<file path="config.mk">
export PLATFORM = asap7
export DESIGN_NAME = sonata_in_pin_filter
export DESIGN_NICKNAME = d
export VERILOG_FILES = /design/src/rtl/sonata_in_pin_filter.sv
export SDC_FILE = /design/constraint.sdc
export NUM_CORES = 1
export LEC_CHECK = 0
export BUFFER_PORTS_ARGS = -buffer_cell BUFx2_ASAP7_75t_R
export CORE_ASPECT_RATIO = 1.1
export CORE_MARGIN = 1.5
export CORE_UTILIZATION = 33
export CORNER = WC
export DETAILED_ROUTE_END_ITERATION = 12
export PLACE_DENSITY = 0.57
export SLEW_MARGIN = 20
export SYNTH_ARGS = -nofsm -noshare
export SYNTH_HDL_FRONTEND = slang
export SYNTH_SLANG_ARGS = --single-unit
</file>
<file path="constraint.sdc">
# times in ps, capacitances in fF
create_clock -name clk_i -period 840 [get_ports clk_i]
set_clock_uncertainty 10 [all_clocks]
set_input_delay 168 -clock clk_i [delete_from_list [all_inputs] [get_ports clk_i]]
set_output_delay 168 -clock clk_i [all_outputs]
set_load 2 [all_outputs]
</file>
<file path="src/rtl/sonata_in_pin_filter.sv">
// Input pin conditioning: 2-flop synchroniser, optional per-pin glitch filter,
// edge detection on the clean level and sticky write-1-to-clear edge events.
module sonata_in_pin_filter #(
    parameter int unsigned NumPins      = 8,
    parameter int unsigned FilterCycles = 4,
    localparam int unsigned CntW        = $clog2(FilterCycles + 1)
) (
    input  logic               clk_i,
    input  logic               rst_ni,
    input  logic [NumPins-1:0] pins_i,
    input  logic [NumPins-1:0] filter_en_i,
    input  logic [NumPins-1:0] rise_en_i,
    input  logic [NumPins-1:0] fall_en_i,
    input  logic [NumPins-1:0] clear_i,
    output logic [NumPins-1:0] pins_o,
    output logic [NumPins-1:0] event_o,
    output logic               irq_o
);

    localparam logic [CntW-1:0] CntMax = CntW'(FilterCycles - 1);

    logic [NumPins-1:0] s1_q, s2_q;
    logic [NumPins-1:0] cand_q, cand_d;
    logic [CntW-1:0]    cnt_q [NumPins];
    logic [CntW-1:0]    cnt_d [NumPins];
    logic [NumPins-1:0] pins_q, pins_d;
    logic [NumPins-1:0] prev_q;
    logic [NumPins-1:0] event_q, event_d;
    logic               irq_q;
    logic [NumPins-1:0] rise, fall;

    // Candidate tracking runs even when the filter is disabled, so enabling
    // it later picks up from the current stable history.
    always_comb begin
        cand_d = cand_q;
        pins_d = pins_q;
        for (int i = 0; i < NumPins; i++) begin
            cnt_d[i] = cnt_q[i];
            if (s2_q[i] != cand_q[i]) begin
                cand_d[i] = s2_q[i];
                cnt_d[i]  = '0;
            end else if (cnt_q[i] < CntMax) begin
                cnt_d[i] = cnt_q[i] + 1'b1;
            end

            if (!filter_en_i[i]) begin
                pins_d[i] = s2_q[i];
            end else if ((s2_q[i] == cand_q[i]) && (cnt_q[i] == CntMax)) begin
                pins_d[i] = cand_q[i];
            end
        end
    end

    always_comb begin
        rise    = ~prev_q & pins_q;
        fall    = prev_q & ~pins_q;
        // Set has priority over a same-cycle clear.
        event_d = (event_q & ~clear_i) | (rise & rise_en_i) | (fall & fall_en_i);
    end

    always_ff @(posedge clk_i or negedge rst_ni) begin
        if (!rst_ni) begin
            s1_q    <= '0;
            s2_q    <= '0;
            cand_q  <= '0;
            pins_q  <= '0;
            prev_q  <= '0;
            event_q <= '0;
            irq_q   <= 1'b0;
            for (int i = 0; i < NumPins; i++) begin
                cnt_q[i] <= '0;
            end
        end else begin
            s1_q    <= pins_i;
            s2_q    <= s1_q;
            cand_q  <= cand_d;
            pins_q  <= pins_d;
            prev_q  <= pins_q;
            event_q <= event_d;
            irq_q   <= |event_d;
            for (int i = 0; i < NumPins; i++) begin
                cnt_q[i] <= cnt_d[i];
            end
        end
    end

    assign pins_o  = pins_q;
    assign event_o = event_q;
    assign irq_o   = irq_q;

endmodule

</file>
After elaboration in Yosys (flattened, before gate mapping)
Cells that the tools add are included.
{ "word_totals": {"regBits": 73, "wordCells": 136, "input_bits": 42, "output_inout_bits": 17} }
{ "classes": {"order_cmp": 8, "muxes": 32, "n_eq_ne": 32, "bitwise_logic": 10, "addsub": 8, "reduce_logical": 17} }
{ "op_table": {"columns": ["cell", "n"], "rows": [
  ["$mux W3", 16],
  ["$and A8 B8 Y8", 5],
  ["$add A3 B1 Y3 const B", 8],
  ["$eq A3 B2 Y1 const B", 8],
  ["$lt A3 B2 Y1 const B", 8],
  ["$not A8 Y8", 3],
  ["$mux W1", 16],
  ["$ne A2 B1 Y1 const B", 8],
  ["$or A8 B8 Y8", 2],
  ["$reduce_bool A2 Y1", 8],
  ["$eq A1 B1 Y1", 8],
  ["$logic_and A1 B1 Y1", 8],
  ["$ne A1 B1 Y1", 8],
  ["$reduce_or A8 Y1", 1]
]} }

Longest topological paths before layout
Gate-level depths: netlist of the first run.
{ "logic_depth": {"depth_word": 6, "depth_mapped": 5, "depth_no_buf": 4} }

Worst setup path before layout of the first run
No wires, ideal clock.
{ "synth_path": {"kind": "in2reg", "from": "input port clear_i[2]", "to": "register irq_q (netlist: irq_o)", "required_time_ps": 815.6, "arrival_time_ps": 359.2, "stages": 4, "path_buffers": 0, "setup_time_ps": 14.4, "slack_ps": 456.4, "path_cell_list": "INVx1 -> AO32x1 -> OR5x1 -> OR5x1"} }
{ "synth_between": {"elab_chain_len": 5} }
{ "synth_rtl": {"columns": ["item", "line", "rtl"], "rows": [
  ["from (decl)", "14", "input logic [NumPins-1:0] clear_i,"],
  ["$not A8 Y8", "58", "event_d = (event_q & ~clear_i) | (rise & rise_en_i) | (fall & fall_en_i);"],
  ["$and A8 B8 Y8", "58", null],
  ["$or A8 B8 Y8 (2 in a row)", "58", null],
  ["$reduce_or A8 Y1", "80", "irq_q <= |event_d;"],
  ["to (signal assigned)", "80", null],
  ["to (decl)", "29", "logic irq_q;"]
]} }
Every way passes these cells.
A chain may end at the register's enable or synchronous reset.

Worst setup path after layout of the first run
{ "layout_path": {"from": "register pins_q[6] (netlist: pins_o[6])", "to": "output port pins_o[6]"} }
{ "layout_rtl": {"columns": ["item", "line", "rtl"], "rows": [
  ["from (decl)", "26", "logic [NumPins-1:0] pins_q, pins_d;"],
  ["from (signal assigned)", "77", "pins_q <= pins_d;"],
  ["to (decl)", "15", "output logic [NumPins-1:0] pins_o,"]
]} }
No word-level cell between the ends.

==> impl_metrics.yaml, run 1 <==
status:
  run_status: "complete, no violations"
grt:
  global_route.usage.total_pct: 4.50
  grt_pass1_wl_um: 1240
  first_global_vias: 2737
  largest_net_degree_at_the_start_of_global_routing: 52
  grt.overflow.total: 0
floorplanning:
  core_footprint_um2: 131
  initial_core_util_pct: 34.0
  chipWidth_um: 14.1
  design.die.area_um2: 214
  height_of_the_die_um: 15.2
  io-pin-count: 59
  num_rows: 44
cells_and_area:
  final.fill_count: 697
  postLayoutCellArea_um2: 56.8
  finalNetCount: 461
  area_growth_pct: 27.5
  drive_above_1_share_pct: 26.7
  antenna-diode-count: 0
synth:
  synth_commonest_cells: "DFFASRHQNx1_ASAP7_75t_R, INVx1_ASAP7_75t_R, NOR2x1_ASAP7_75t_R"
  main_flop_type_after_synthesis: "DFFASRHQNx1_ASAP7_75t_R"
  syn-cell-area_um2: 44.5
  number_of_warnings_reported_in_the_yosys_synthesis_log: 1
  synth_unique_cells: 20
  synth-seq-area-share_pct: 62.2
  netlist.top_cell.by_area: "DFFASRHQNx1_ASAP7_75t_R"
  synth_largest_type_area_fraction_pct: 62.2
  async_flop_share_pct: 100
  postSynthRegisterBits: 73
  synthMostInstantiatedCell: "DFFASRHQNx1_ASAP7_75t_R"
  instance_count_of_the_mapped_netlist: 276
  synth.avg_cell_area_um2: 0.161
  synth_area_leaders: "DFFASRHQNx1_ASAP7_75t_R, INVx1_ASAP7_75t_R, NOR2x1_ASAP7_75t_R"
power_and_ir_drop:
  p_per_area_mw_per_mm2: 3140
  power.static_leakage_nw: 444
  vdd_drop_max_mv: 1.15
critical_path:
  worstSetupEndpoint: "pins_o[6]"
  cp-startpoint: "pins_o[6]$_DFFE_PN0P_"
  critical_path_peak_fanout: 4
  setup.worst_path.class: "flip-flop to output port"
  cp-end-kind: "output port"
  worst_setup_path_start_kind: "flip-flop"
  worstPathRequired_ps: 662
  worst-r2r-setup-slack_ps: 489
  worst_ep_arrival_time_ps: 297
  r2r-start: "pins_o[6]$_DFFE_PN0P_"
  regToRegEndpoint: "irq_o$_DFF_PN0_"
  r2r.worst_path.cells: 4
worst_hold_path:
  hold_path.class: "flip-flop to flip-flop"
routing:
  detailedRoute.firstPassIterationCount: 2
  avgRoutedWirePerCell_um: 1.49
  vias_after_detailed_routing: 2819
  drc: 0
  drt-total-wl_um: 765
  antenna_violating_nets_post_route: 0
  avgViaCountPerCell: 5.51
  detailedRoute.firstIterationViolations: 79
place:
  place.gp.congestion: 0.501
  hpwlAfterDp_um: 586
  post_dp_cell_area_um2: 54.5
  numPortBuffers: 58
timing:
  worst_pin_slew_ps: 114
  final_hold_viol_count: 0
  setup-tns-final_ps: 0
  unrepaired_setup_endpoints_after_global_routing: "false"
  worst_slew_margin_rel_pct: 64.5
  finalCritPeriodShare_pct: 56.6
  final.min_clock_period_ps: 475
  finalMaxSlewViolations: 0
  max_freq_mhz: 2100
  number_of_failing_setup_endpoints_in_the_final_timing_report: 0
clock_network:
  cts-buffers-inserted: 9
  ctsHtreeMaxLevel: 3
  path_clk_slew_ps: 34
  clock_latency_ps: 91
  post-cts-setup-buffers: 0
  cts_resized: 0
  cts-root-to-sink-buffers: 2
  cts_hold_repair.buffers: 0
  cts_tree: "done"
  clock_tree.root_cell: "BUFx4_ASAP7_75t_R"
  cts_sinks: 73
job:
  cap_violations: 0
cell families (layout without fill, tap and decap cells):
group | count (synthesis) | in the layout | synth area share [%]
XOR/XNOR | 8 | 8 | 2.88
flip-flops | 73 | 73 | 62.2
AO/OA/AOI/OAI | 44 | 44 | 11.5
other | 1 | 73 | 0.0983
buffers and inverters | 72 | 148 | 7.34
AND/OR/NAND/NOR | 78 | 78 | 16.0
metal layers:
layer	global-route usage, %	routed length, um	up-vias
M1	-	-	1097
M2	9.51	292	1579
M3	8.15	357	104
M4	1.99	67	39
M5	2.63	47	0
M6	0	0	0
M7	0	0	-
sequential cells by signal, summed over array words and instances (netlist names):
| name | count |
|---|---|
| s1_q | 8 |
| prev_q | 8 |
| event_o | 8 |
| cnt_q | 24 |
| s2_q | 8 |
| cand_q | 8 |
| pins_o | 8 |
| irq_o | 1 |
placed cells by master (no fill, tap or decap), drive strengths merged, types with 8 or more instances in the layout:
| master | count |
|---|---|
| BUF | 76 |
| DFFASRHQN | 73 |
| TIEHI | 73 |
| INV | 72 |
| NOR2 | 22 |
| AND3 | 20 |
| OA21 | 18 |
| NAND2 | 10 |
| OR4 | 10 |
| AO21 | 10 |
| XOR2 | 8 |
| AOI211 | 8 |
metrics by stage:
stage	hold WS [ps]	worst slack, ps	instances	utilization (%)	total power [mW]
CTS	55.8	363	510	43.0	0.179
detailed placement	58.0	421	494	41.6	0.124
global placement	57.3	425	494	41.6	0.124
finish	55.0	365	512	43.4	0.178
global route	56.7	354	512	43.4	0.185
floorplan	57.2	456	348	-	0.112
how the worst min path moves through the flow:
stage / to / cells past startpoint / start
6_report: s2_q[5]$_DFF_PN0_ / 1 / s1_q[5]$_DFF_PN0_
5_1_grt: s1_q[7]$_DFF_PN0_ / 1 / pins_i[7]
4_1_cts: s2_q[5]$_DFF_PN0_ / 1 / s1_q[5]$_DFF_PN0_
3_5_place_dp: s2_q[1]$_DFF_PN0_ / 1 / s1_q[1]$_DFF_PN0_
3_3_place_gp: s2_q[7]$_DFF_PN0_ / 1 / s1_q[7]$_DFF_PN0_
2_1_floorplan: s2_q[0]$_DFF_PN0_ / 1 / s1_q[0]$_DFF_PN0_
report_power, final:
group	internal [mW]	switching (mW)
logic	0.0198	0.0192
clock network	0.0290	0.0263
registers	0.0751	0.00829
total	0.124	0.0537
worst max-delay path, cell delays in order, from the launching register on:
cell and delay [ps]:
DFFASRHQNx1_ASAP7_75t_R 121, INVx1_ASAP7_75t_R 42, BUFx2_ASAP7_75t_R 42
area by class of cell:
class / count / area [um2] / area share (%)
flip-flops and latches: 73 / 27.7 / 48.7
multi-input cells: 130 / 13.5 / 23.8
repair buffers: 61 / 4.83 / 8.50
inverters: 71 / 3.19 / 5.62
tie cells: 73 / 3.19 / 5.62
well taps: 88 / 2.57 / 4.52
clock buffers: 15 / 1.72 / 3.03
clock inverters: 1 / 0.0729 / 0.128
Note: power is estimated with default switching activity, not from simulation.
==> inputs of run 2 (changes only) <==
--- a/config.mk
+++ b/config.mk
@@ -5,6 +5,7 @@
 export SDC_FILE = /design/constraint.sdc
 export NUM_CORES = 1
 export LEC_CHECK = 0
+export ABC_AREA = 1
 export BUFFER_PORTS_ARGS = -buffer_cell BUFx2_ASAP7_75t_R
 export CORE_ASPECT_RATIO = 1.1
 export CORE_MARGIN = 1.5
==> constraint.sdc (replaced) <==
# times in ps, capacitances in fF
create_clock -name clk_i -period 460 [get_ports clk_i]
set_clock_uncertainty 10 [all_clocks]
set_input_delay 92 -clock clk_i [delete_from_list [all_inputs] [get_ports clk_i]]
set_output_delay 92 -clock clk_i [all_outputs]
set_load 2 [all_outputs]
==> impl_metrics.yaml, run 2 <==
clock_network:
  cts-root-to-sink-buffers: 2
  cts-buffers-inserted: 9
  cts_sinks: 73
  path_clk_slew_ps: 32
  cts_tree: "done"
  clock_latency_ps: 89
  clock_tree.root_cell: "BUFx4_ASAP7_75t_R"
  ctsHtreeMaxLevel: 3
routing:
  drt-total-wl_um: 679
  detailedRoute.firstIterationViolations: 53
  vias_after_detailed_routing: 2602
  antenna_violating_nets_post_route: 0
  drc: 0
  detailedRoute.firstPassIterationCount: 4
  avgRoutedWirePerCell_um: 1.29
  avgViaCountPerCell: 4.94
power_and_ir_drop:
  combinationalPowerShare_pct: 21.9
  vdd_drop_max_mv: 1.80
  power.net_switching_uw: 93.1
  sw_frac_of_total_pct: 31.1
  finalPower_uw: 300
  p_per_area_mw_per_mm2: 5190
  power.static_leakage_nw: 471
  sequentialPowerShare_pct: 48.8
  pwr-share-clk_pct: 29.4
  p_int_uw: 206
cells_and_area:
  largest_register_ff_count: 24
  final.fill_count: 703
  antenna-diode-count: 0
  layout.area.seq_um2: 27.7
  layout_common_cells: "DFFASRHQNx1_ASAP7_75t_R, TIEHIx1_ASAP7_75t_R, BUFx2_ASAP7_75t_R, INVx1_ASAP7_75t_R"
  top_register: "cnt_q"
  drive_above_1_share_pct: 35.5
  area_growth_pct: 27.3
  finalNetCount: 476
  fin_util_pct: 42.8
  area_taken_by_multi_input_logic_gates_um2: 13.8
status:
  run_status: "complete, no violations"
critical_path:
  worst_setup_path_start_kind: "flip-flop"
  worst-r2r-setup-slack_ps: 173
  r2r-start: "pins_o[6]$_DFFE_PN0P_"
  setup.worst_path.class: "flip-flop to output port"
  r2r.worst_path.cells: 5
  regToRegEndpoint: "irq_o$_DFF_PN0_"
  worst_ep_arrival_time_ps: 273
  worstPathRequired_ps: 358
  cp-startpoint: "pins_o[6]$_DFFE_PN0P_"
  cp-end-kind: "output port"
  worstSetupEndpoint: "pins_o[6]"
  critical_path_peak_fanout: 3
synth:
  syn-cell-area_um2: 45.4
  synth.avg_cell_area_um2: 0.161
  synth_commonest_cells: "DFFASRHQNx1_ASAP7_75t_R, INVx1_ASAP7_75t_R, AOI21x1_ASAP7_75t_R, INVx2_ASAP7_75t_R"
  instance_count_of_the_mapped_netlist: 282
  netlist.top_cell.by_area: "DFFASRHQNx1_ASAP7_75t_R"
  postSynthRegisterBits: 73
  synth_largest_type_area_fraction_pct: 61.0
  synth_unique_cells: 14
  async_flop_share_pct: 100
  main_flop_type_after_synthesis: "DFFASRHQNx1_ASAP7_75t_R"
  number_of_warnings_reported_in_the_yosys_synthesis_log: 1
  synth-seq-area-share_pct: 61.0
  synth_area_leaders: "DFFASRHQNx1_ASAP7_75t_R, AOI21x1_ASAP7_75t_R, INVx1_ASAP7_75t_R"
  synthMostInstantiatedCell: "DFFASRHQNx1_ASAP7_75t_R"
timing:
  worst_pin_slew_ps: 144
  unrepaired_setup_endpoints_after_global_routing: "false"
  max_freq_mhz: 2670
  number_of_failing_setup_endpoints_in_the_final_timing_report: 0
  worst_hold_slack_ps: 16.1
  finalCritPeriodShare_pct: 81.5
  final_hold_viol_count: 0
  finalMaxSlewViolations: 0
  worst_slew_margin_rel_pct: 54.9
  final.min_clock_period_ps: 375
  fin_ws_ps: 85.1
  setup-tns-final_ps: 0
place:
  numPortBuffers: 58
  post_place_worst_slack_ps: 164
  place.gp.congestion: 0.497
  hpwlAfterDp_um: 549
floorplanning:
  core_footprint_um2: 135
  design.die.area_um2: 217
  io-pin-count: 59
  num_rows: 45
  initial_core_util_pct: 33.6
  height_of_the_die_um: 15.3
  chipWidth_um: 14.2
worst_hold_path:
  hold_path.class: "primary input to flip-flop"
grt:
  m3_usage_pct: 7.39
  grt.overflow.total: 0
  busiest_layer: "M2"
  groute.layer.m2.usage_pct: 8.73
  first_global_vias: 2599
  global_route.usage.total_pct: 4.20
  grt_use_m4_pct: 1.82
  largest_net_degree_at_the_start_of_global_routing: 32
  grt_pass1_wl_um: 1140
job:
  cap_violations: 0
[run 2: changes by cell type after synthesis, moves of 12 or more]
cell                 before  now
AOI21x1_ASAP7_75t_R       2   24
AND3x1_ASAP7_75t_R       20    0
INVx2_ASAP7_75t_R         6   24
AND2x2_ASAP7_75t_R        0   16
OAI21x1_ASAP7_75t_R       0   16
NOR2x1_ASAP7_75t_R       22   10
[run 2: worst min-delay path by stage]
stage                                 start               endpoint  slack, ps  depth (start not counted)
after global routing              pins_i[3]      s1_q[3]$_DFF_PN0_          7                          2
after detailed placement  s1_q[3]$_DFF_PN0_      s2_q[3]$_DFF_PN0_         58                          1
after CTS                            rst_ni   cnt_q[3]$_DFFE_PN0P_          4                          1
after floorplan                      rst_ni  cand_q[0]$_DFFE_PN0P_         54                          0
after global placement    s1_q[2]$_DFF_PN0_      s2_q[2]$_DFF_PN0_         58                          1
final                             pins_i[2]      s1_q[2]$_DFF_PN0_         16                          2
[run 2: layout make-up]
cell class,count,area share (%)
Clock buffer,14,2.57
Multi-Input combinational cell,127,23.9
Sequential cell,73,47.9
Inverter,81,6.74
Timing Repair Buffer,69,8.86
Tie cell,73,5.53
Tap cell,90,4.54
[run 2: metal layers]
layer / vias to the layer above / routed length (um) / part of all wire (%)
M4: 42 / 51 / 7.5
M3: 93 / 300 / 44
M6: 0 / 0 / 0
M2: 1411 / 269 / 40
M7: - / 0 / 0
M5: 0 / 57 / 8.4
M1: 1056 / - / -
[run 2: cell families after synthesis]
family	after synthesis	synth area share (%)
AOI/OAI and AO/OA	72	17.2
xor gates and xnor gates	8	3.08
buffers and inverters	81	8.57
DFF	73	61.0
other	1	0.0963
and+or+nand+nor	47	10.1
[run 2: critical path, stage by stage (launching register included)]
cell and delay, ps:
DFFASRHQNx1_ASAP7_75t_R 117, INVx2_ASAP7_75t_R 28, BUFx2_ASAP7_75t_R 38
[run 2: per-stage QoR]
step / cell area [um2] / instances
floorplan: 48.6 / 354
global placement: 55.6 / 504
detailed placement: 55.6 / 504
CTS: 57.7 / 526
global route: 57.8 / 527
finish: 57.8 / 527
[run 2: power by group through the flow]
stage,Sequential (mW),Clock [mW],Combinational [mW]
2_1_floorplan,0.148,0,0.0473
3_3_place_gp,0.149,0,0.0653
3_5_place_dp,0.149,0,0.0657
4_1_cts,0.146,0.0911,0.0668
5_1_grt,0.147,0.0958,0.0709
6_report,0.146,0.0880,0.0656
[run 2: what timing repair did]
item | 4_1_cts | 5_1_grt
hold endpoints to repair | 8 | 1
resized for setup | 0 | 0
endpoints found under the setup margin | 0 | 0
setup buffers | 0 | 0
hold buffers | 8 | 1
==> inputs of run 3 (changes only) <==
--- a/config.mk
+++ b/config.mk
@@ -5,14 +5,14 @@
 export SDC_FILE = /design/constraint.sdc
 export NUM_CORES = 1
 export LEC_CHECK = 0
-export ABC_AREA = 1
+export ABC_AREA = 0
 export BUFFER_PORTS_ARGS = -buffer_cell BUFx2_ASAP7_75t_R
 export CORE_ASPECT_RATIO = 1.1
 export CORE_MARGIN = 1.5
 export CORE_UTILIZATION = 33
 export CORNER = WC
 export DETAILED_ROUTE_END_ITERATION = 12
-export PLACE_DENSITY = 0.57
+export PLACE_DENSITY = 0.59
 export SLEW_MARGIN = 20
 export SYNTH_ARGS = -nofsm -noshare
 export SYNTH_HDL_FRONTEND = slang
==> constraint.sdc (replaced) <==
# times in ps, capacitances in fF
create_clock -name clk_i -period 340 [get_ports clk_i]
set_clock_uncertainty 10 [all_clocks]
set_input_delay 68 -clock clk_i [delete_from_list [all_inputs] [get_ports clk_i]]
set_output_delay 68 -clock clk_i [all_outputs]
set_load 2 [all_outputs]
==> impl_metrics.yaml, run 3 (synthesized netlist as in run 1, its figures left out) <==
status:
  run_status: "finished with violations"
  failing_checks: "setup timing"
routing:
  m3_length_um: 366
  drt-total-wl_um: 807
  avgRoutedWirePerCell_um: 1.46
  m4_length_um: 69
  detail_route.wirelength.m2_um: 330
  vias_after_detailed_routing: 2927
  detailedRoute.firstPassIterationCount: 2
  detailedRoute.firstIterationViolations: 56
  drc: 0
  antenna_violating_nets_post_route: 0
  avgViaCountPerCell: 5.29
critical_path:
  setup.worst_path.class: "flip-flop to output port"
  worstPathRequired_ps: 262
  worst_setup_path_start_kind: "flip-flop"
  critical_path_peak_fanout: 4
  r2r.worst_path.cells: 5
  worst-r2r-setup-slack_ps: -1
  worst_ep_arrival_time_ps: 268
  cp-end-kind: "output port"
timing:
  max_freq_mhz: 2890
  worst_slew_margin_rel_pct: 62.6
  final_hold_viol_count: 0
  number_of_failing_setup_endpoints_in_the_final_timing_report: 3
  final.min_clock_period_ps: 346
  finalCritPeriodShare_pct: 102
  fin_ws_ps: -5.89
  finalMaxSlewViolations: 0
  setup-tns-final_ps: -9.99
  unrepaired_setup_endpoints_after_global_routing: "true"
  worst_pin_slew_ps: 120
power_and_ir_drop:
  vdd_drop_max_mv: 2.68
  p_per_area_mw_per_mm2: 7630
  power.static_leakage_nw: 493
clock_network:
  path_clk_slew_ps: 34
  cts_tree: "done"
  cts-root-to-sink-buffers: 2
  clock_tree.root_cell: "BUFx4_ASAP7_75t_R"
  cts_sinks: 73
  ctsHtreeMaxLevel: 3
  cts-buffers-inserted: 9
  clock_latency_ps: 90
grt:
  grt.overflow.total: 0
  grt_pass1_wl_um: 1300
  first_global_vias: 2799
  largest_net_degree_at_the_start_of_global_routing: 33
  global_route.usage.total_pct: 4.82
place:
  place.gp.congestion: 0.491
  placed_cells: 500
  hpwlAfterDp_um: 614
  numPortBuffers: 58
  post_dp_cell_area_um2: 55.0
  post_place_worst_slack_ps: 10.1
cells_and_area:
  postLayoutCellArea_um2: 60.1
  fin_util_pct: 46.0
  top_register: "cnt_q"
  final.fill_count: 689
  stdcell_count: 553
  layout_common_cells: "BUFx2_ASAP7_75t_R, DFFASRHQNx1_ASAP7_75t_R, TIEHIx1_ASAP7_75t_R, INVx1_ASAP7_75t_R, NOR2x1_ASAP7_75t_R"
  drive_above_1_share_pct: 34.0
  antenna-diode-count: 0
  mostFrequentLayoutCell: "BUFx2_ASAP7_75t_R"
  finalNetCount: 503
  largest_register_ff_count: 24
  area_growth_pct: 35.1
floorplanning:
  chipWidth_um: 14.1
  num_rows: 44
  io-pin-count: 59
  initial_core_util_pct: 34.0
  height_of_the_die_um: 15.2
  design.die.area_um2: 214
  core_footprint_um2: 131
worst_hold_path:
  holdPathStages: 3
  hold_path.class: "primary input to flip-flop"
job:
  cap_violations: 0
-- run 3: cell count changes in the layout (fill, tap and decap cells not counted), sizes merged, moves of 6 or more --
cell	change
AND2	-16
OR4	+10
AOI21	-22
XOR2	+8
AOI211	+8
BUF	+34
OAI21	-16
INV	-9
AO21	-6
XNOR2	-8
AND3	+20
-- run 3: layer usage --
layer  up-vias  GRT usage, %  share of wire, %
M6           0             0                 0
M5           0          2.59               5.1
M3         130          8.64                45
M7           -             0                 0
M2        1584          10.6                41
M1        1180             -                 -
M4          33          2.05               8.6
-- run 3: cell type report --
cell class | instances | area, um2 | area share, %
multi-input combinational | 130 | 13.5 | 22.5
clock inverter | 1 | 0.0875 | 0.145
timing repair buffer | 103 | 8.09 | 13.5
sequential | 73 | 27.7 | 46.0
clock buffer | 14 | 1.72 | 2.86
tie | 73 | 3.19 | 5.31
inverter | 71 | 3.28 | 5.45
tap | 88 | 2.57 | 4.27
-- run 3: critical path: stages (launching register included) --
cell and delay [ps]:
DFFASRHQNx1_ASAP7_75t_R 97, BUFx3_ASAP7_75t_R 40, INVx3_ASAP7_75t_R 15, BUFx6f_ASAP7_75t_R 25
-- run 3: report_power, final --
group | switching, mW | internal [mW] | leakage, nW
sequential | 0.0184 | 0.186 | 172
clock | 0.0640 | 0.0733 | 31.4
combinational | 0.0540 | 0.0629 | 290
-- run 3: per-stage QoR --
stage | hold WS (ps) | total power, mW
after floorplan | 29.8 | 0.277
after global placement | 57.7 | 0.308
after detailed placement | 57.8 | 0.309
after CTS | 0.0328 | 0.457
after global routing | 3.78 | 0.479
final | 10.9 | 0.459
-- run 3: repair_timing --
item | 4_1_cts | 5_1_grt
setup buffers | 11 | 9
resized for setup | 13 | 6
setup endpoints to repair | 8 | 11
hold buffers | 18 | 2
hold endpoints to repair | 26 | 2
pin swaps | 0 | 0
-- run 3: final timing paths --
kind / start / endpoint
worst max-delay path: pins_o[6]$_DFFE_PN0P_ / pins_o[6]
worst min-delay path: filter_en_i[4] / pins_o[4]$_DFFE_PN0P_
worst max register to register: pins_o[6]$_DFFE_PN0P_ / irq_o$_DFF_PN0_
worst min register to register: s1_q[7]$_DFF_PN0_ / s2_q[7]$_DFF_PN0_
max in group asynchronous: rst_ni / event_o[4]$_DFF_PN0_
min in group asynchronous: rst_ni / cnt_q[2]$_DFFE_PN0P_
